### config.mk
export PLATFORM = ihp-sg13g2
export DESIGN_NAME = biaspool_shuffler
export DESIGN_NICKNAME = d
export VERILOG_FILES = /design/src/rtl/biaspool_shuffler.sv
export SDC_FILE = /design/constraint.sdc
export NUM_CORES = 1
export LEC_CHECK = 0
export ABC_AREA = 1
export BUFFER_PORTS_ARGS = -buffer_cell sg13g2_buf_2
export CAP_MARGIN = 10
export CORE_AREA = 20 20 83 86
export DETAILED_ROUTE_END_ITERATION = 16
export DIE_AREA = 0 0 103 106
export MAX_ROUTING_LAYER = Metal4
export PLACE_DENSITY = 0.75
export SLEW_MARGIN = 40
export SYNTH_ARGS = -nofsm -noshare
export SYNTH_HDL_FRONTEND = slang
export SYNTH_SLANG_ARGS = --single-unit
### constraint.sdc
create_clock -name clock -period 1 [get_ports clock]
set_clock_uncertainty 0.1 [all_clocks]
set_input_delay 0.1 -clock clock [delete_from_list [all_inputs] [get_ports clock]]
set_output_delay 0.1 -clock clock [all_outputs]
set_load 0.005 [all_outputs]
### src/rtl/biaspool_shuffler.sv
// biaspool_shuffler
//   Fills a pool of w slots with the w one-hot values, either as a seeded
//   random permutation or as the identity, and streams the result out one
//   slot per cycle.
//
//   Optional feature macro: BIASPOOL_SHUFFLE_EN
//     defined   : INIT -> SHUFFLE (LFSR-driven Fisher-Yates with rejection)
//                 -> FLUSH -> DONE
//     undefined : INIT -> FLUSH -> DONE, identity written, seed ignored
//
//   Ports
//     clock    : single clock, rising edge
//     reset    : asynchronous, active-low
//     start    : request a new fill (sampled only in IDLE)
//     seed     : LFSR seed, captured on the accepted start edge (0 -> 16'hACE1)
//     busy     : high in INIT, SHUFFLE and FLUSH
//     done     : one-cycle pulse in DONE
//     wr_en    : pool write strobe, high only in FLUSH
//     wr_index : one-hot slot being written
//     wr_value : one-hot value written to that slot
//   All outputs are registered.

`ifndef GRID_LEN
`define GRID_LEN 9
`endif

module biaspool_shuffler #(
    parameter int w  = `GRID_LEN,
    parameter int LW = 16
) (
    input  logic          clock,
    input  logic          reset,
    input  logic          start,
    input  logic [LW-1:0] seed,
    output logic          busy,
    output logic          done,
    output logic          wr_en,
    output logic [w-1:0]  wr_index,
    output logic [w-1:0]  wr_value
);

    // Index width for slot counter, shuffle position and candidate.
    localparam int CW = (w > 1) ? $clog2(w) : 1;

    typedef enum logic [2:0] {
        ST_IDLE    = 3'd0,
        ST_INIT    = 3'd1,
        ST_SHUFFLE = 3'd2,
        ST_FLUSH   = 3'd3,
        ST_DONE    = 3'd4
    } state_t;

    state_t        state_r;
    state_t        state_nx_s;
    logic [CW-1:0] k_r;
    logic [CW-1:0] k_nx_s;
    logic          init_to_flush_s;
    logic          shuffle_exit_s;

    logic          busy_nx_s;
    logic          done_nx_s;
    logic          wr_en_nx_s;
    logic [w-1:0]  wr_index_nx_s;
    logic [w-1:0]  wr_value_nx_s;

`ifdef BIASPOOL_SHUFFLE_EN
    // One Galois step, taps 0xB400.
    function automatic logic [LW-1:0] lfsr_step(input logic [LW-1:0] v);
        logic [LW-1:0] r;
        r = v >> 1;
        if (v[0]) begin
            r = r ^ LW'(16'hB400);
        end else begin
            r = r;
        end
        return r;
    endfunction

    logic [w-1:0]  perm_r    [w];
    logic [w-1:0]  perm_nx_s [w];
    logic [LW-1:0] lfsr_r;
    logic [LW-1:0] lfsr_nx_s;
    logic [LW-1:0] lfsr_adv_s;
    logic [CW-1:0] i_r;
    logic [CW-1:0] i_nx_s;
    logic [CW-1:0] cand_s;
    logic          swap_s;

    // Candidate is taken from the freshly advanced LFSR value of this cycle.
    assign lfsr_adv_s      = lfsr_step(lfsr_r);
    assign cand_s          = lfsr_adv_s[CW-1:0];
    assign swap_s          = (state_r == ST_SHUFFLE) && (cand_s <= i_r);
    assign shuffle_exit_s  = swap_s && (i_r == CW'(1));
    // A single-entry pool has nothing to shuffle.
    assign init_to_flush_s = (w == 1);

    // Shuffle datapath: load on accepted start, swap-or-reject in SHUFFLE.
    always_comb begin
        perm_nx_s = perm_r;
        lfsr_nx_s = lfsr_r;
        i_nx_s    = i_r;
        if ((state_r == ST_IDLE) && start) begin
            for (int j = 0; j < w; j++) begin
                perm_nx_s[j] = w'(1'b1) << j;
            end
            i_nx_s    = CW'(w - 1);
            lfsr_nx_s = (seed == {LW{1'b0}}) ? LW'(16'hACE1) : seed;
        end else if (state_r == ST_SHUFFLE) begin
            lfsr_nx_s = lfsr_adv_s;
            if (swap_s) begin
                perm_nx_s[i_r]    = perm_r[cand_s];
                perm_nx_s[cand_s] = perm_r[i_r];
                i_nx_s            = i_r - CW'(1);
            end else begin
                i_nx_s = i_r;
            end
        end else begin
            i_nx_s = i_r;
        end
    end

    // Shuffle state registers.
    always_ff @(posedge clock or negedge reset) begin
        if (!reset) begin
            for (int j = 0; j < w; j++) begin
                perm_r[j] <= w'(1'b1) << j;
            end
            lfsr_r <= LW'(16'hACE1);
            i_r    <= {CW{1'b0}};
        end else begin
            perm_r <= perm_nx_s;
            lfsr_r <= lfsr_nx_s;
            i_r    <= i_nx_s;
        end
    end
`else
    logic unused_seed_s;

    assign unused_seed_s   = ^seed;
    assign shuffle_exit_s  = 1'b0;
    assign init_to_flush_s = 1'b1;
`endif

    // State and flush-slot register.
    always_ff @(posedge clock or negedge reset) begin
        if (!reset) begin
            state_r <= ST_IDLE;
            k_r     <= {CW{1'b0}};
        end else begin
            state_r <= state_nx_s;
            k_r     <= k_nx_s;
        end
    end

    // Next-state and slot counter.
    always_comb begin
        state_nx_s = state_r;
        k_nx_s     = k_r;
        case (state_r)
            ST_IDLE: begin
                if (start) begin
                    state_nx_s = ST_INIT;
                end else begin
                    state_nx_s = ST_IDLE;
                end
            end
            ST_INIT: begin
                k_nx_s = {CW{1'b0}};
                if (init_to_flush_s) begin
                    state_nx_s = ST_FLUSH;
                end else begin
                    state_nx_s = ST_SHUFFLE;
                end
            end
`ifdef BIASPOOL_SHUFFLE_EN
            ST_SHUFFLE: begin
                k_nx_s = {CW{1'b0}};
                if (shuffle_exit_s) begin
                    state_nx_s = ST_FLUSH;
                end else begin
                    state_nx_s = ST_SHUFFLE;
                end
            end
`endif
            ST_FLUSH: begin
                if (k_r == CW'(w - 1)) begin
                    state_nx_s = ST_DONE;
                    k_nx_s     = {CW{1'b0}};
                end else begin
                    state_nx_s = ST_FLUSH;
                    k_nx_s     = k_r + CW'(1);
                end
            end
            ST_DONE: begin
                state_nx_s = ST_IDLE;
                k_nx_s     = {CW{1'b0}};
            end
            default: begin
                state_nx_s = ST_IDLE;
                k_nx_s     = {CW{1'b0}};
            end
        endcase
    end

    // Output values for the coming cycle, derived from the next state so
    // the registered outputs line up with the state they describe.
    always_comb begin
        busy_nx_s = (state_nx_s == ST_INIT) || (state_nx_s == ST_SHUFFLE) ||
                    (state_nx_s == ST_FLUSH);
        done_nx_s = (state_nx_s == ST_DONE);
        if (state_nx_s == ST_FLUSH) begin
            wr_en_nx_s    = 1'b1;
            wr_index_nx_s = w'(1'b1) << k_nx_s;
`ifdef BIASPOOL_SHUFFLE_EN
            wr_value_nx_s = perm_nx_s[k_nx_s];
`else
            wr_value_nx_s = w'(1'b1) << k_nx_s;
`endif
        end else begin
            wr_en_nx_s    = 1'b0;
            wr_index_nx_s = {w{1'b0}};
            wr_value_nx_s = {w{1'b0}};
        end
    end

    // Output registers.
    always_ff @(posedge clock or negedge reset) begin
        if (!reset) begin
            busy     <= 1'b0;
            done     <= 1'b0;
            wr_en    <= 1'b0;
            wr_index <= {w{1'b0}};
            wr_value <= {w{1'b0}};
        end else begin
            busy     <= busy_nx_s;
            done     <= done_nx_s;
            wr_en    <= wr_en_nx_s;
            wr_index <= wr_index_nx_s;
            wr_value <= wr_value_nx_s;
        end
    end

endmodule

==> results.py, run 1 <==
metrics = {
    "outcome": {
        "status": "finished, violations left",
        "failed_checks": "setup timing",
    },
    "final_layout": {
        "fin_cells": 118,
        "design_area_um2": 1730,
        "fin_util_pct": 45.9,
        "finalNetCount": 139,
        "n_antenna_cell": 0,
        "area_growth_pct": 24.0,
        "n_fill_cell": 242,
        "drive_gt1_share_pct": 55.1,
    },
    "clock_network": {
        "clock_sinks": 16,
        "htree_levels": 2,
        "clock_path_buffers": 2,
        "path_clk_slew_ns": 0.06,
        "insertion_delay_ns": 0.19,
        "cts_buffers": 5,
        "tritoncts": "done",
        "root_buffer": "buf_2",
    },
    "global_routing": {
        "busiest_layer": "Metal2",
        "metal2_usage_pct": 9.24,
        "antenna_found_initial": 0,
        "grt_pass1_vias": 626,
        "use_metal4_pct": 0,
        "grt_max_degree": 9,
        "grt_overflow": 0,
        "grt_pass1_wl_um": 3950,
        "grt_usage_pct": 5.02,
        "gr-usage-metal3_pct": 5.60,
    },
    "yosys": {
        "synth_common_cells": "16 x dfrbpq_1, 14 x nor2_1, 12 x nand2_2",
        "synth_ff_type": "dfrbpq_1",
        "synth_top_cells_by_area": "dfrbpq_1 56%, nand2_2 9.4%, nor2_1 7.3%",
        "yosys.area.top_type": "dfrbpq_1",
        "yosysMostFrequentCell": "dfrbpq_1",
        "netlist_area_um2": 1400,
        "yosysWarnings": 1,
        "synth_comb_area_leader": "simple AND/OR/NAND/NOR gates",
        "syn_inst": 87,
        "synthMuxAreaShare_pct": 0,
        "synth_compound_area_share_pct": 1.56,
        "syn_nets": 106,
        "synth-simple-area-share_pct": 32.5,
        "seq_area_frac_synth_pct": 56.1,
        "synth_area_per_cell_um2": 16.1,
        "synth_cell_types": 16,
        "synthXorXnorAreaFrac_pct": 0,
        "synth_seq_cells": 16,
        "synth_top_area_share_pct": 56.1,
    },
    "placed_design": {
        "hpwl_um": 2070,
        "dp_slack_ns": -0.0697,
        "gp_congestion": 0.657,
        "dp_cells": 105,
        "placed_area_um2": 1570,
        "port-buffer-count": 23,
    },
    "worst_setup_path": {
        "max_stage_delay_ns": 0.21,
        "startpoint": "done",
        "end_kind": "flip-flop",
        "critPathKind": "flip-flop to flip-flop",
        "worst-path-buf-inv": 2,
        "arrival_ns": 1.03,
        "startpoint_type": "flip-flop",
        "crit_fanout": 4,
        "cp_data_required_time_ns": 0.95,
        "path_delay_family": "simple AND/OR/NAND/NOR gates",
        "worstReg2RegStart": "done",
        "path_cells": "buf_2 -> nor2_2 -> nand2_2 -> nor2_2 -> nor2_2 -> nand3_1 -> buf_4 -> nor3_2",
        "rrSetupSlack_ns": -0.07,
        "crit_slowest_cell": "dfrbpq_2",
        "crit_top_cell": "nor2_2",
    },
    "sta": {
        "max_freq_mhz": 932,
        "slew_viol_final": 0,
        "hold_viol": 0,
        "grt_setup_unrepaired": "true",
        "slew_headroom_pct": 94.3,
        "setup_viol": 10,
        "layout_setup_ws_ns": -0.0732,
        "setup_tns_ns": -0.289,
        "post-route-period-util_pct": 107,
        "drv_fanout": 0,
        "fin_crit_ns": 1.07,
        "worst_pin_slew_ns": 0.142,
    },
    "floorplan": {
        "rows": 16,
        "core_area_um2": 3770,
        "tapCellCount": 0,
        "initial_core_util_pct": 37.0,
        "fp.dieW_um": 103,
        "ios": 40,
        "die_h_um": 106,
        "die_area_um2": 10900,
    },
    "drt": {
        "first_iter_violations": 30,
        "drc": 0,
        "via_per_inst": 5.25,
        "dr.pass1.iters": 4,
        "route.metal3.wl_um": 1110,
        "avgRoutedWirePerCell_um": 23.1,
        "dr_wl_metal4_um": 15,
        "metal2_length_um": 1600,
        "ant_nets": 0,
        "num_vias": 620,
        "drt_wl_total_um": 2720,
    },
    "worst_hold_path": {
        "hold_class": "primary input to asynchronous set/reset pin",
    },
    "flow_run": {
        "drv_cap": 0,
    },
    "power_and_ir_drop": {
        "irDropWorstVdd_v": 0.00817,
        "power_density_nw_per_um2": 1220,
        "p_leak_uw": 0.135,
    },
}
[worst register-to-register path, delay by kind of cell (launching register included)]
kind                   cells  stage delay, ns
buffers and inverters      2            0.19
flip-flops                 1            0.21
AND/OR/NAND/NOR            6            0.42
[logic make-up (layout without fill, tap and decap cells)]
kind of cell | Yosys count | after routing
compound gates | 2 | 2
simple gates | 50 | 50
flops | 16 | 16
buf+inv | 19 | 50
[repair_timing]
item                                    CTS  global route
setup buffers                             1             7
hold buffers                              1             0
endpoints found under the hold margin     1             0
endpoints found under the setup margin   10            11
pin swaps                                 8             6
gates resized for setup                   6             7
[registers in the layout (all words and copies together), names as in the netlist]
name      flops
wr_en         1
wr_index      9
k_r           4
done          1
busy          1
[report_power, final]
part	internal [uW]	total, uW	switching (uW)
logic	342	726	385
clock network	98.7	232	134
registers	1070	1160	90.9
total	1510	2120	609
[placed cells by master (no fill, tap or decap), drive strengths merged]
master and instances:
inv 10, nand3 7, nand4 1, nor2b 4
o21ai 1, nor2 16, dfrbpq 16, dlygate4sd3 1
buf 39, nand2 21, nor3 1, a21o 1
[path summary, 6_finish.rpt]
| kind | cells after the start | endpoint |
|---|---|---|
| hold reg to reg | 2 | k_r[2] |
| setup / recovery | 8 | wr_index[8] |
| hold / removal | 1 | k_r[0] |
| setup reg to reg | 8 | wr_index[8] |
| max in group asynchronous | 2 | k_r[3] |
| min in group clock | 2 | k_r[2] |
[metal layers]
metal,part of all wire [%],vias to the layer above
Metal5,0,-
Metal4,0.55,0
Metal3,41,6
Metal2,59,278
Metal1,-,336
[layout make-up]
type	count	area, um2	area share, %
Sequential cell	16	793	45.8
Multi-Input combinational cell	52	497	28.7
Timing Repair Buffer	35	323	18.6
Clock buffer	5	45.4	2.62
Inverter	10	74.4	4.29
[per-stage QoR]
stage	hold slack, ns	power [uW]
CTS	0.0139	2030
finish	0.0210	2120
global placement	0.190	1750
floorplan	0.0970	1560
detailed placement	0.193	1780
global route	-0.00134	2250
(Power assumes the default switching activity.)
==> run 2, diff against run 1 <==
Settings changed: ABC_AREA 1 to unset, PLACE_DENSITY 0.75 to 0.79.
==> run 2 against run 1 <==
  * The run still ends with setup timing unresolved
  * Worst hold slack gained 0.25 ns
  * Fmax increased by 0.43%
  * Sequential share of layout area is 9.8 points lower
  * Critical endpoint is now wr_index[1]
  * Largest cell class unchanged
==> results.py, run 2 <==
metrics = {
    "sta": {
        "setup_viol": 8,
        "hold_viol": 0,
        "post-route-period-util_pct": 107,
        "max_freq_mhz": 936,
        "layout_setup_ws_ns": -0.0686,
        "drv_fanout": 0,
        "worst_pin_slew_ns": 0.203,
        "fin_crit_ns": 1.07,
        "slew_headroom_pct": 91.9,
        "setup_tns_ns": -0.333,
        "grt_setup_unrepaired": "true",
        "slew_viol_final": 0,
    },
    "final_layout": {
        "largestRegisters": "wr_index (9), k_r (4)",
        "n_fill_cell": 201,
        "drive_gt1_share_pct": 42.5,
        "final_cell_mix": "41 x buf_2, 33 x buf_1, 10 x dfrbpq_1",
        "fin_cells": 160,
        "area_growth_pct": 44.5,
        "finalNetCount": 179,
        "n_antenna_cell": 0,
        "final_common_cell": "buf_2",
        "fin_util_pct": 58.6,
        "largest_register_ffs": 9,
        "largest-register": "wr_index",
    },
    "global_routing": {
        "grt_max_degree": 9,
        "grt_usage_pct": 5.93,
        "grt_pass1_vias": 816,
        "antenna_found_initial": 0,
        "grt_pass1_wl_um": 4850,
        "grt_overflow": 0,
    },
    "yosys": {
        "synth_cell_types": 27,
        "synth_top_cells_by_area": "dfrbpq_1 51%, buf_1 4.3%, a22oi_1 3.5%",
        "syn_inst": 91,
        "yosys.area.top_type": "dfrbpq_1",
        "synth_ff_type": "dfrbpq_1",
        "synth_seq_cells": 16,
        "synth_common_cells": "16 x dfrbpq_1, 9 x buf_1, 7 x nand2_1, 7 x nor2_1, 6 x inv_1",
        "synth_top_area_share_pct": 51.3,
        "seq_area_frac_synth_pct": 51.3,
        "yosysMostFrequentCell": "dfrbpq_1",
        "netlist_area_um2": 1530,
        "synth_area_per_cell_um2": 16.8,
        "syn_nets": 110,
        "yosysWarnings": 1,
    },
    "floorplan": {
        "tapCellCount": 0,
        "core_area_um2": 3770,
        "rows": 16,
        "initial_core_util_pct": 40.5,
        "die_area_um2": 10900,
        "fp.dieW_um": 103,
        "die_h_um": 106,
        "ios": 40,
    },
    "clock_network": {
        "clock_path_buffers": 2,
        "htree_levels": 2,
        "clock_sinks": 16,
        "cts_buffers": 5,
        "root_buffer": "buf_2",
        "insertion_delay_ns": 0.18,
        "path_clk_slew_ns": 0.06,
        "tritoncts": "done",
    },
    "drt": {
        "dr.pass1.iters": 4,
        "dr_wl_metal4_um": 170,
        "via_per_inst": 5.28,
        "top_layer_used": "Metal4",
        "num_vias": 845,
        "ant_nets": 0,
        "drt_wl_total_um": 3280,
        "first_iter_violations": 50,
        "drc": 0,
        "metal2_length_um": 1620,
        "avgRoutedWirePerCell_um": 20.5,
        "route.metal3.wl_um": 1490,
    },
    "worst_setup_path": {
        "worstReg2RegStart": "k_r[0]",
        "max_stage_delay_ns": 0.21,
        "end_kind": "flip-flop",
        "startpoint_type": "flip-flop",
        "ff2ff_path_depth": 6,
        "worst-path-buf-inv": 2,
        "critPathKind": "flip-flop to flip-flop",
        "path_cells": "buf_1 -> nor3_2 -> or4_1 -> nand3_1 -> buf_4 -> nor4_2",
        "crit_slowest_cell": "dfrbpq_2",
        "path_delay_family": "simple AND/OR/NAND/NOR gates",
        "rrSetupSlack_ns": -0.07,
        "r2r_end": "wr_index[1]",
        "cp_data_required_time_ns": 0.94,
        "crit_fanout": 5,
        "arrival_ns": 1.01,
    },
    "outcome": {
        "failed_checks": "setup timing",
        "status": "finished, violations left",
    },
    "worst_hold_path": {
        "hold_depth": 2,
        "min_to": "k_r[2]",
        "hold_class": "flip-flop to flip-flop",
        "hold_start": "done",
    },
    "power_and_ir_drop": {
        "irDropWorstVdd_v": 0.00810,
        "total_power_uw": 2720,
        "power_density_nw_per_um2": 1230,
        "p_leak_uw": 0.113,
    },
    "placed_design": {
        "dp_slack_ns": -0.0832,
        "gp_congestion": 0.636,
        "dp_cells": 134,
        "hpwl_um": 2370,
        "port-buffer-count": 23,
    },
    "flow_run": {
        "drv_cap": 0,
    },
}
-- run 2: through the flow --
stage          hold WS (ns)  instance area [um2]
2_1_floorplan        0.0970                 1540
3_3_place_gp          0.174                 1840
3_5_place_dp          0.175                 1840
4_1_cts               0.266                 2000
5_1_grt               0.279                 2210
6_report              0.269                 2210
-- run 2: kinds of logic (layout without fill, tap and decap cells) --
| group | count (synthesis) | after routing | synth area share, % |
|---|---|---|---|
| simple gates | 41 | 41 | 25.6 |
| buf+inv | 19 | 88 | 12.8 |
| flops | 16 | 16 | 51.3 |
| xor+xnor | 1 | 1 | 0.949 |
| compound gates | 14 | 14 | 9.36 |
-- run 2: layout make-up --
class | count | area, um2 | share of cell area [%]
clock buffers | 7 | 59.9 | 2.71
inverters | 6 | 34.5 | 1.56
multi-input cells | 56 | 613 | 27.8
flip-flops and latches | 16 | 795 | 36.0
repair buffers | 75 | 708 | 32.0
-- run 2: worst max-delay path by stage --
stage                      start  cells after the start  slack (ns)           to
after floorplan             done                      5        0.01  wr_index[0]
after global placement      done                      4       -0.03  wr_index[0]
after detailed placement    done                      4       -0.08  wr_index[3]
after CTS                   done                      4       -0.07  wr_index[1]
after global routing        busy                      6        -0.1       k_r[3]
final                     k_r[0]                      6       -0.07  wr_index[1]
-- run 2: tightest hold or removal path: cells and delay by family (launching register included) --
family / cells / cell delay, ns
buffers and inverters: 1 / 0.10
AND/OR/NAND/NOR: 1 / 0.05
flip-flops: 1 / 0.19
-- run 2: report_power, final --
group	switching, uW	internal, uW
clock network	140	121
registers	73.2	1120
logic	589	686
-- run 2: what timing repair did --
item	in CTS	in global routing
resized for setup	6	22
hold buffers	2	0
pin swaps	6	9
endpoints found under the hold margin	2	0
setup endpoints to repair	10	14
setup buffers	6	11
-- run 2: per-layer routing --
metal   vias up  track usage, %
Metal1      450               -
Metal2      366            10.7
Metal3       29            6.78
Metal4        0               0
Metal5        -               -
==> run 3, diff against run 2 <==
Settings changed: RECOVER_POWER set to 100.
==> run 3 against run 2 <==
  * The flow still finishes with violations (setup timing)
  * Critical endpoint unchanged
  * First-iteration DRC count grew 4.0%
  * Count of clock-buffer cells in the layout is the same
  * Final cell count stayed put
  * Sequential cell count unchanged
  * Sequential power barely moved
  * Highest routed layer unchanged
  * Largest cell class unchanged
  * Die area unchanged
  * Final area fell by 1.6%
  * Utilization down 0.91 points
  * Routed wire length is 0.61% lower
  * Power down 1.2%
==> results.py, run 3 (same netlist as run 2, synthesis figures left out) <==
metrics = {
    "drt": {
        "num_vias": 840,
        "first_iter_violations": 52,
        "via_per_inst": 5.25,
        "ant_nets": 0,
        "drt_wl_total_um": 3260,
        "dr.pass1.iters": 4,
        "avgRoutedWirePerCell_um": 20.4,
        "drc": 0,
    },
    "global_routing": {
        "grt_overflow": 0,
        "grt_pass1_wl_um": 4850,
        "grt_pass1_vias": 816,
        "grt_usage_pct": 5.93,
        "antenna_found_initial": 0,
        "grt_max_degree": 9,
    },
    "worst_setup_path": {
        "worst-path-buf-inv": 2,
        "rrSetupSlack_ns": -0.07,
        "max_stage_delay_ns": 0.21,
        "path_cells": "buf_1 -> nor3_2 -> or4_1 -> nand3_1 -> buf_4 -> nor4_2",
        "crit_slowest_cell": "dfrbpq_2",
        "crit_fanout": 5,
        "startpoint_type": "flip-flop",
        "cp_data_required_time_ns": 0.94,
        "critPathKind": "flip-flop to flip-flop",
        "end_kind": "flip-flop",
        "path_delay_family": "simple AND/OR/NAND/NOR gates",
        "arrival_ns": 1.01,
    },
    "power_and_ir_drop": {
        "p_leak_uw": 0.112,
        "total_power_uw": 2690,
        "power_density_nw_per_um2": 1240,
        "irDropWorstVdd_v": 0.00809,
    },
    "clock_network": {
        "cts_buffers": 5,
        "clock_path_buffers": 2,
        "clock_sinks": 16,
        "insertion_delay_ns": 0.18,
        "tritoncts": "done",
        "root_buffer": "buf_2",
        "htree_levels": 2,
        "path_clk_slew_ns": 0.05,
    },
    "floorplan": {
        "rows": 16,
        "initial_core_util_pct": 40.5,
        "fp.dieW_um": 103,
        "die_area_um2": 10900,
        "tapCellCount": 0,
        "ios": 40,
        "die_h_um": 106,
        "core_area_um2": 3770,
    },
    "final_layout": {
        "largestRegisters": "wr_index (9), k_r (4)",
        "area_growth_pct": 42.2,
        "design_area_um2": 2180,
        "largest_register_ffs": 9,
        "finalNetCount": 179,
        "drive_gt1_share_pct": 30.6,
        "final_common_cell": "buf_1",
        "largest-register": "wr_index",
        "fin_util_pct": 57.6,
        "final_cell_mix": "52 x buf_1, 22 x buf_2, 10 x dfrbpq_1",
        "n_antenna_cell": 0,
    },
    "sta": {
        "fin_crit_ns": 1.07,
        "grt_setup_unrepaired": "true",
        "slew_headroom_pct": 92.1,
        "setup_tns_ns": -0.336,
        "drv_fanout": 0,
        "fin_hold_ws_ns": 0.270,
        "post-route-period-util_pct": 107,
        "slew_viol_final": 0,
        "hold_viol": 0,
        "worst_pin_slew_ns": 0.199,
        "max_freq_mhz": 935,
        "layout_setup_ws_ns": -0.0694,
        "setup_viol": 8,
    },
    "worst_hold_path": {
        "hold_class": "flip-flop to flip-flop",
    },
    "flow_run": {
        "drv_cap": 0,
    },
    "outcome": {
        "status": "finished, violations left",
        "failed_checks": "setup timing",
    },
    "placed_design": {
        "gp_congestion": 0.636,
        "port-buffer-count": 23,
        "hpwl_um": 2370,
        "placed_area_um2": 1840,
    },
}
-- run 3: stage by stage --
stage,std cells,setup WS (ns)
3_5_place_dp,134,-0.0832
2_1_floorplan,91,0.0104
5_1_grt,160,-0.0951
4_1_cts,149,-0.0746
6_report,160,-0.0694
3_3_place_gp,134,-0.0282
-- run 3: power breakdown --
group	switching, uW	internal (uW)
Clock	140	121
Sequential	70.1	1120
Combinational	591	655
-- run 3: worst paths after layout --
check                      startpoint          end  cells after the start
max                            k_r[0]  wr_index[1]                      6
min                              done       k_r[2]                      2
max reg2reg                    k_r[0]  wr_index[1]                      6
min reg2reg                      done       k_r[2]                      2
max in group asynchronous       reset  wr_index[0]                      3
min in group asynchronous       reset  wr_index[5]                      2
-- run 3: timing repair --
action / CTS / global route
setup buffers: 6 / 11
hold buffers: 2 / 0
hold endpoints to repair: 2 / 0
endpoints found under the setup margin: 10 / 14
pin swaps: 6 / 9
gates cloned: 0 / 0
gates resized for setup: 6 / 22
-- run 3: per-layer routing --
layer	global-route usage (%)	vias up	routed length, um
Metal1	-	450	-
Metal3	6.78	23	1460
Metal2	10.7	367	1700
Metal5	-	-	0
Metal4	0	0	99
-- run 3: worst register-to-register path: cells and delay by family, from the launching register on --
kind                   cells  stage delay (ns)
buffers and inverters      2             0.20
flip-flops                 1             0.21
AND/OR/NAND/NOR            4             0.42
-- run 3: area by class of cell --
| type | count | area [um2] |
|---|---|---|
| repair buffers | 75 | 673 |
| multi-input cells | 56 | 613 |
| flip-flops and latches | 16 | 795 |
| fillers | 215 | 1600 |
| clock buffers | 7 | 59.9 |
| inverters | 6 | 34.5 |
